`src/rtl/inst_stream_encoder.sv`:
```
// RV32I request-to-instruction encoder that streams encoded words into IMEM.
// One request per cycle; the word appears on the write port the cycle after acceptance.
module inst_stream_encoder #(
   parameter int          IMEM_AWIDTH = 14,
   parameter int unsigned BASE_ADDR   = 0
) (
   input  logic                   clk,
   input  logic                   rst_n,
   input  logic                   start,
   input  logic                   finish,
   input  logic                   req_valid,
   output logic                   req_ready,
   input  logic [3:0]             req_class,
   input  logic [2:0]             req_funct3,
   input  logic                   req_bit30,
   input  logic [4:0]             req_rd,
   input  logic [4:0]             req_rs1,
   input  logic [4:0]             req_rs2,
   input  logic [31:0]            req_imm,
   output logic [3:0]             imem_we,
   output logic [IMEM_AWIDTH-1:0] imem_addr,
   output logic [31:0]            imem_din,
   output logic                   busy,
   output logic                   full,
   output logic                   done,
   output logic                   err,
   output logic [IMEM_AWIDTH:0]   word_count
);

   localparam logic [IMEM_AWIDTH-1:0] L_BASE = IMEM_AWIDTH'(BASE_ADDR);
   localparam logic [IMEM_AWIDTH-1:0] L_LAST = '1;

   localparam logic [6:0] OP_LUI    = 7'h37;
   localparam logic [6:0] OP_AUIPC  = 7'h17;
   localparam logic [6:0] OP_JAL    = 7'h6F;
   localparam logic [6:0] OP_JALR   = 7'h67;
   localparam logic [6:0] OP_BRANCH = 7'h63;
   localparam logic [6:0] OP_LOAD   = 7'h03;
   localparam logic [6:0] OP_STORE  = 7'h23;
   localparam logic [6:0] OP_R      = 7'h33;
   localparam logic [6:0] OP_I      = 7'h13;

   typedef enum logic [1:0] {
      S_IDLE,
      S_LOAD,
      S_FULL,
      S_DONE
   } state_t;

   state_t                 r_state;
   state_t                 w_state_next;
   logic [IMEM_AWIDTH-1:0] r_ptr;
   logic [IMEM_AWIDTH:0]   r_count;
   logic                   r_err;
   logic                   r_we;
   logic [IMEM_AWIDTH-1:0] r_addr;
   logic [31:0]            r_din;

   logic                   w_ready;
   logic                   w_accept;
   logic                   w_class_ok;
   logic                   w_misalign;
   logic                   w_write;
   logic [IMEM_AWIDTH-1:0] w_wr_addr;
   logic                   w_r_bit30;
   logic [31:0]            w_word;

   assign w_ready    = (r_state == S_LOAD) & ~start & ~finish;
   assign w_accept   = req_valid & w_ready;
   assign w_class_ok = (req_class <= 4'd8);
   assign w_misalign = ((req_class == 4'd2) | (req_class == 4'd4)) & req_imm[0];
   assign w_write    = w_accept & w_class_ok;
   // ptr only advances when the previous write retires, so a write still in flight
   // already owns r_ptr and the new one takes the slot after it.
   assign w_wr_addr  = r_ptr + {{(IMEM_AWIDTH-1){1'b0}}, r_we};
   assign w_r_bit30  = req_bit30 & ((req_funct3 == 3'b000) | (req_funct3 == 3'b101));

   always_comb begin
      w_word = '0;
      case (req_class)
         4'd0: w_word = {req_imm[31:12], req_rd, OP_LUI};
         4'd1: w_word = {req_imm[31:12], req_rd, OP_AUIPC};
         4'd2: w_word = {req_imm[20], req_imm[10:1], req_imm[11], req_imm[19:12], req_rd, OP_JAL};
         4'd3: w_word = {req_imm[11:0], req_rs1, 3'b000, req_rd, OP_JALR};
         4'd4: w_word = {req_imm[12], req_imm[10:5], req_rs2, req_rs1, req_funct3,
                         req_imm[4:1], req_imm[11], OP_BRANCH};
         4'd5: w_word = {req_imm[11:0], req_rs1, req_funct3, req_rd, OP_LOAD};
         4'd6: w_word = {req_imm[11:5], req_rs2, req_rs1, req_funct3, req_imm[4:0], OP_STORE};
         4'd7: w_word = {1'b0, w_r_bit30, 5'b0, req_rs2, req_rs1, req_funct3, req_rd, OP_R};
         4'd8: begin
            if (req_funct3 == 3'b001)
               w_word = {7'b0, req_imm[4:0], req_rs1, req_funct3, req_rd, OP_I};
            else if (req_funct3 == 3'b101)
               w_word = {1'b0, req_bit30, 5'b0, req_imm[4:0], req_rs1, req_funct3, req_rd, OP_I};
            else
               w_word = {req_imm[11:0], req_rs1, req_funct3, req_rd, OP_I};
         end
         default: w_word = '0;
      endcase
   end

   always_comb begin
      w_state_next = r_state;
      if (start)
         w_state_next = S_LOAD;
      else if (finish && ((r_state == S_LOAD) || (r_state == S_FULL)))
         w_state_next = S_DONE;
      else if (w_write && (w_wr_addr == L_LAST))
         w_state_next = S_FULL;
   end

   always_ff @(posedge clk) begin
      if (!rst_n) begin
         r_state <= S_IDLE;
         r_ptr   <= L_BASE;
         r_count <= '0;
         r_err   <= 1'b0;
         r_we    <= 1'b0;
         r_addr  <= '0;
         r_din   <= '0;
      end else begin
         r_state <= w_state_next;
         r_we    <= w_write;
         if (w_write) begin
            r_addr <= w_wr_addr;
            r_din  <= w_word;
         end
         if (start) begin
            r_ptr   <= L_BASE;
            r_count <= '0;
            r_err   <= 1'b0;
         end else begin
            if (r_we) begin
               r_count <= r_count + (IMEM_AWIDTH+1)'(1);
               if (r_ptr != L_LAST)
                  r_ptr <= r_ptr + IMEM_AWIDTH'(1);
            end
            if (w_accept && (!w_class_ok || w_misalign))
               r_err <= 1'b1;
         end
      end
   end

   assign req_ready  = w_ready;
   assign imem_we    = {4{r_we}};
   assign imem_addr  = r_addr;
   assign imem_din   = r_din;
   assign busy       = (r_state == S_LOAD);
   assign full       = (r_state == S_FULL);
   assign done       = (r_state == S_DONE);
   assign err        = r_err;
   assign word_count = r_count;

endmodule

```
`config.mk`:
```
export PLATFORM = asap7
export DESIGN_NAME = inst_stream_encoder
export DESIGN_NICKNAME = d
export VERILOG_FILES = /design/src/rtl/inst_stream_encoder.sv
export SDC_FILE = /design/constraint.sdc
export NUM_CORES = 1
export LEC_CHECK = 0
export ABC_AREA = 1
export BUFFER_PORTS_ARGS = -buffer_cell BUFx2_ASAP7_75t_R
export CORE_AREA = 1 1 15.1 12.5
export CORNER = BC
export CTS_CLUSTER_SIZE = 8
export DETAILED_ROUTE_END_ITERATION = 6
export DIE_AREA = 0 0 16.1 13.5
export GPL_ROUTABILITY_DRIVEN = 0
export PLACE_DENSITY_LB_ADDON = 0.08
export SLEW_MARGIN = 20
export SYNTH_ARGS = -nofsm -noshare
export SYNTH_HDL_FRONTEND = slang
export SYNTH_SLANG_ARGS = --single-unit
```
`constraint.sdc`:
```
# times in ps, capacitances in fF
create_clock -name clk -period 550 [get_ports clk]
set_input_delay 0 -clock clk [delete_from_list [all_inputs] [get_ports clk]]
set_output_delay 0 -clock clk [all_outputs]
set_load 2 [all_outputs]
```
==> flow_summary.toml, run 1 <==
[run_status]
status = "finished clean"

[global_routing]
grt_pass1_wl_mm = 2.44
grt_overflow = 0
globalRouteTotalUtil = 0.0866
grt_max_degree = 59
grt_pass1_vias = 5294

[synth]
avgSynthCellArea_um2 = 0.117
ys_types = 34
yosysWarnings = 1
synth_area_um2 = 62.4
synth_top_cell_area_share = 0.365
syn_inst = 534
synth_nets = 594
async_flop_share = 0
synthFlopType = "DFFHQNx1"
ys_seq_elements = 78
synthTopCellsByArea = "DFFHQNx1, AO21x1, INVx1"
synth.largest_area_cell = "DFFHQNx1"
ys_seq_area_frac = 0.365

[timing]
fin_tns_setup_ps = 0
fin_crit_sh = 0.629
finalMaxSlewViolations = 0
rsz0062_at_grt = "no"
skew_ps = 3.15
hold_violations = 0
tightest_slew_ps = 179
clock.fmax_mhz = 2890
finalCriticalPeriod_ps = 346
maxSlewHeadroom = 0.441
finalSetupViolCount = 0

[layout]
syn_to_final_growth_pct = 33.4
mostFrequentLayoutCell = "BUFx2"
drive_gt1_frac = 0.482
final_cell_count_no_fill = 868
diodes = 0
postLayoutCellArea_um2 = 83.2
layout_common_cells = "BUFx2, INVx1, DFFHQNx1"
nNetsFinal = 839

[routing]
wl_per_cell_um = 1.76
drt_pass1_iterations = 4
vias = 5431
vias_per_cell = 6.26
antenna_left = 0
route.detailed.drc = 0
wl_mm = 1.53
drt_iter0_drc = 83

[clock_tree]
cts_setup_buffers = 0
cts.sinks = 78
ctsResizeCount = 0
cts_tree = "built"
clock_path_buffers = 2
cts_root_buf = "BUFx4"
worstSkewPairLatency_ps = 48
clk_pin_slew_ps = 19
cts_made_buffers = 9
htree_num_levels = 3

[power_and_ir_drop]
power_density_mw_per_mm2 = 5010
total_power_w = 0.000417
p_leak_nw = 53.2
ir_drop_v = 0.00191

[critical_path]
rr_worst_depth = 7
path_class = "reg -> reg"
rr_endpoint = "imem_addr[11]"
timing.rr.start = "r_state[0]"
critPathBufInv = 2
cp-end-kind = "flip-flop"
worstPathArrival_ps = 385
path_cells = "INVx3 > NAND2x1 > NOR3x1 > NAND2x2 > INVx1 > NAND2x1 > OA211x2"
crit_path_top_delay_cell = "INVx1"
cpMostUsedCell = "NAND2x1"
worst-path-max-fanout = 58
slowest_delay_ps = 92
start_kind = "flip-flop"
worstPathRequired_ps = 589
r2r_setup_slack_ps = 204
path_delay_family = "simple AND/OR/NAND/NOR gates"

[floorplan]
fp.dieW_um = 16.1
dieArea_um2 = 217
die_h_um = 13.5
start_util = 0.392
core_um2 = 159
row_count = 42
num_io_pins = 130

[min_path]
min_path_type = "in -> reg"
min_to = "imem_din[9]"
hold_path_startpoint = "req_rd[2]"
min_path_cells = 5

[placement]
placed_cell_area_um2 = 72.2
placedCellCount = 721
port_buffers = 129
place_hpwl_mm = 1.08

[job]
cap_violations = 0
-- worst register-to-register path: cells and delay by family (launching register included) --
family	cells	stage delay, ps
AOI/OAI and AO/OA	1	23
and+or+nand+nor	4	145
buffers and inverters	2	120
DFF	1	49
-- what timing repair did --
item | 4_1_cts | 5_1_grt
hold buffers | 131 | 0
endpoints found under the hold margin | 31 | 0
setup endpoints to repair | 0 | 0
-- cell families (layout without fill, tap and decap cells) --
| kind of cell | count (synthesis) | in the layout | share of synthesized area |
|---|---|---|---|
| AO/OA/AOI/OAI | 169 | 169 | 0.282 |
| AND/OR/NAND/NOR | 156 | 156 | 0.240 |
| buffers and inverters | 129 | 379 | 0.108 |
| flip-flops | 78 | 78 | 0.365 |
| XOR/XNOR | 2 | 2 | 0.00538 |
-- report_power, final --
group / internal, W / switching (W)
clock network: 0.0000552 / 0.0000761
logic: 0.0000357 / 0.0000315
registers: 0.000217 / 0.00000157
-- cell type report --
class	instances	area, um^2
Timing Repair Buffer	260	19.0
Fill cell	917	76.0
Sequential cell	78	22.7
Clock inverter	3	0.219
Tap cell	84	2.45
Inverter	103	4.65
Clock buffer	13	1.30
Multi-Input combinational cell	327	32.9
-- layer usage --
layer	up-vias	share of wire	GRT usage	wire (um)
M7	-	0	0	0
M6	0	0	0	0
M5	0	0.035	0.0240	54
M4	71	0.093	0.0371	142
M3	305	0.44	0.161	669
M2	2832	0.43	0.202	659
M1	2223	-	-	-
-- worst max path at each step --
stage                from             to  slack [ps]  cells past startpoint
4_1_cts        r_state[0]   imem_din[11]         216                      8
5_1_grt        r_state[0]  imem_addr[11]         190                      7
3_3_place_gp   r_state[0]  imem_addr[11]         222                      7
6_report       r_state[0]  imem_addr[11]         204                      7
2_1_floorplan  r_state[0]    imem_din[3]         351                      8
3_5_place_dp   r_state[0]  imem_addr[11]         216                      7
-- synthesized netlist by cell type, types with 2 or more instances --
master / n
INVx1: 96
DFFHQNx1: 78
AO21x1: 64
NAND2x1: 40
OA21x2: 40
NOR2x1: 39
AOI21x1: 29
AND2x2: 28
AND3x1: 21
BUFx2: 21
OA211x2: 16
NAND3x1: 7
AO221x1: 6
OAI21x1: 6
AO32x1: 5
INVx2: 5
NAND2x2: 4
NOR2x2: 4
AND4x1: 3
BUFx3: 3
NOR3x1: 3
AOI211x1: 2
BUFx6f: 2
OR4x1: 2
-- flip-flops by register name (all words and copies together), names as in the netlist --
name and count:
err 1, imem_addr 14, imem_din 31, r_ptr 14, r_state 2, r_we 1
word_count 15
-- through the flow --
step	setup WS [ps]	hold slack (ps)	utilization
after floorplan	351	4.10	-
after global placement	222	17.5	0.453
after detailed placement	216	17.8	0.453
after CTS	216	0.0165	0.523
after global routing	190	0.564	0.523
final	204	2.71	0.523
(Power assumes the default switching activity.)
==> inputs of run 2 (changes only) <==
==> constraint.sdc (replaced) <==
# times in ps, capacitances in fF
create_clock -name clk -period 309 [get_ports clk]
set_input_delay 0 -clock clk [delete_from_list [all_inputs] [get_ports clk]]
set_output_delay 0 -clock clk [all_outputs]
set_load 2 [all_outputs]
==> flow_summary.toml, run 2 (synthesis gave the netlist of run 1 again) <==
[run_status]
status = "finished clean"

[floorplan]
num_io_pins = 130
core_um2 = 159
row_count = 42
die_h_um = 13.5
fp.dieW_um = 16.1
dieArea_um2 = 217
start_util = 0.392

[routing]
route.detailed.drc = 0
vias = 5401
wl_mm = 1.55
vias_per_cell = 6.19
drt_iter0_drc = 97
drt_pass1_iterations = 4
antenna_left = 0
wl_per_cell_um = 1.77

[layout]
syn_to_final_growth_pct = 34.1
regArea_um2 = 22.7
largest_reg_flops = 31
layout_common_cells = "BUFx2, INVx1, DFFHQNx1"
mostFrequentLayoutCell = "BUFx2"
nNetsFinal = 845
n_fill_cell = 875
multiInputGateArea_um2 = 32.9
postLayoutCellArea_um2 = 83.7
drive_gt1_frac = 0.485
final_cell_count_no_fill = 873
diodes = 0

[clock_tree]
cts_made_buffers = 9
clk_pin_slew_ps = 17
worstSkewPairLatency_ps = 48
cts.sinks = 78
cts_setup_buffers = 0
cts_tree = "built"
cts_root_buf = "BUFx4"
htree_num_levels = 3
clock_path_buffers = 2

[global_routing]
grt_pass1_wl_mm = 2.44
use_m4 = 0.0380
grt_pass1_vias = 5201
grt_overflow = 0
m3_usage = 0.157
globalRouteTotalUtil = 0.0874
grt_max_degree = 35
use_m2 = 0.207
grt-busiest-layer = "M2"

[timing]
finalSetupViolCount = 0
fin_tns_setup_ps = 0
clock.fmax_mhz = 3760
skew_ps = 3.05
tightest_slew_ps = 120
rsz0062_at_grt = "no"
finalCriticalPeriod_ps = 266
hold_violations = 0
maxSlewHeadroom = 0.624
finalMaxSlewViolations = 0
fin_crit_sh = 0.860

[critical_path]
worstPathArrival_ps = 313
path_cells = "INVx3 > NAND2x1 > NOR3x1 > NAND2x2 > INVx1 > OA21x2 > OA21x2 > BUFx2"
cpMostUsedCell = "OA21x2"
critPathBufInv = 3
worstPathRequired_ps = 356
crit_path_top_delay_cell = "INVx1"
rr_worst_depth = 8
start_kind = "flip-flop"
cp-end-kind = "flip-flop"
path_depth = 8
path_class = "reg -> reg"
path_delay_family = "buffers and inverters"
worst-path-max-fanout = 26
slowest_delay_ps = 66

[placement]
placedCellCount = 724
port_buffers = 129
place_hpwl_mm = 1.09
placed_cell_area_um2 = 72.4

[power_and_ir_drop]
p_leak_nw = 53.8
power_density_mw_per_mm2 = 8890
ir_drop_v = 0.00323

[job]
cap_violations = 0

[min_path]
min_path_cells = 6
min_path_type = "in -> reg"
-- run 2: changes by cell type in the layout (fill, tap and decap cells not counted) --
cell,before,now
BUFx2,262,263
BUFx3,0,3
BUFx4f,2,3
-- run 2: where the power goes --
group | internal [W] | leakage [nW] | switching, W
clock | 0.0000979 | 1.09 | 0.000137
combinational | 0.0000642 | 39.8 | 0.0000565
sequential | 0.000386 | 12.8 | 0.00000283
total | 0.000548 | 53.8 | 0.000196
-- run 2: stage by stage --
step           utilization  power [W]  hold slack, ps  worst slack (ps)
2_1_floorplan            -   0.000463            4.10               110
3_3_place_gp         0.455   0.000493            17.6              46.9
3_5_place_dp         0.455   0.000493            18.0              43.3
4_1_cts              0.525   0.000748           0.321              42.0
5_1_grt              0.526   0.000764            1.26              29.1
6_report             0.526   0.000744            3.18              43.1
-- run 2: layer usage --
metal,routed length (um),vias to the layer above
M7,0,-
M2,679,2790
M3,667,303
M5,62,0
M4,140,74
M1,-,2234
M6,0,0
-- run 2: final cells by class --
class,count,area share
Clock buffer,12,0.0152
Clock inverter,3,0.00261
Inverter,103,0.0556
Multi-Input combinational cell,327,0.393
Sequential cell,78,0.272
Tap cell,84,0.0293
Timing Repair Buffer,266,0.232
-- run 2: worst paths after layout --
path | start | end | slack, ps
setup reg to reg | r_state[0] | imem_din[8] | 43
hold / removal | req_rs2[0] | imem_din[20] | 3
hold reg to reg | word_count[9] | word_count[9] | 37
setup / recovery | r_state[0] | imem_din[8] | 43
-- run 2: worst min-delay path, cell delays in order --
cell,delay [ps]
BUFx2,10
AO221x1,16
AOI21x1,6
BUFx2,13
AOI21x1,6
BUFx2,12
-- run 2: what timing repair did --
item                      CTS  global route
hold buffers              132             2
hold endpoints to repair   31             2
resized for setup           0             0
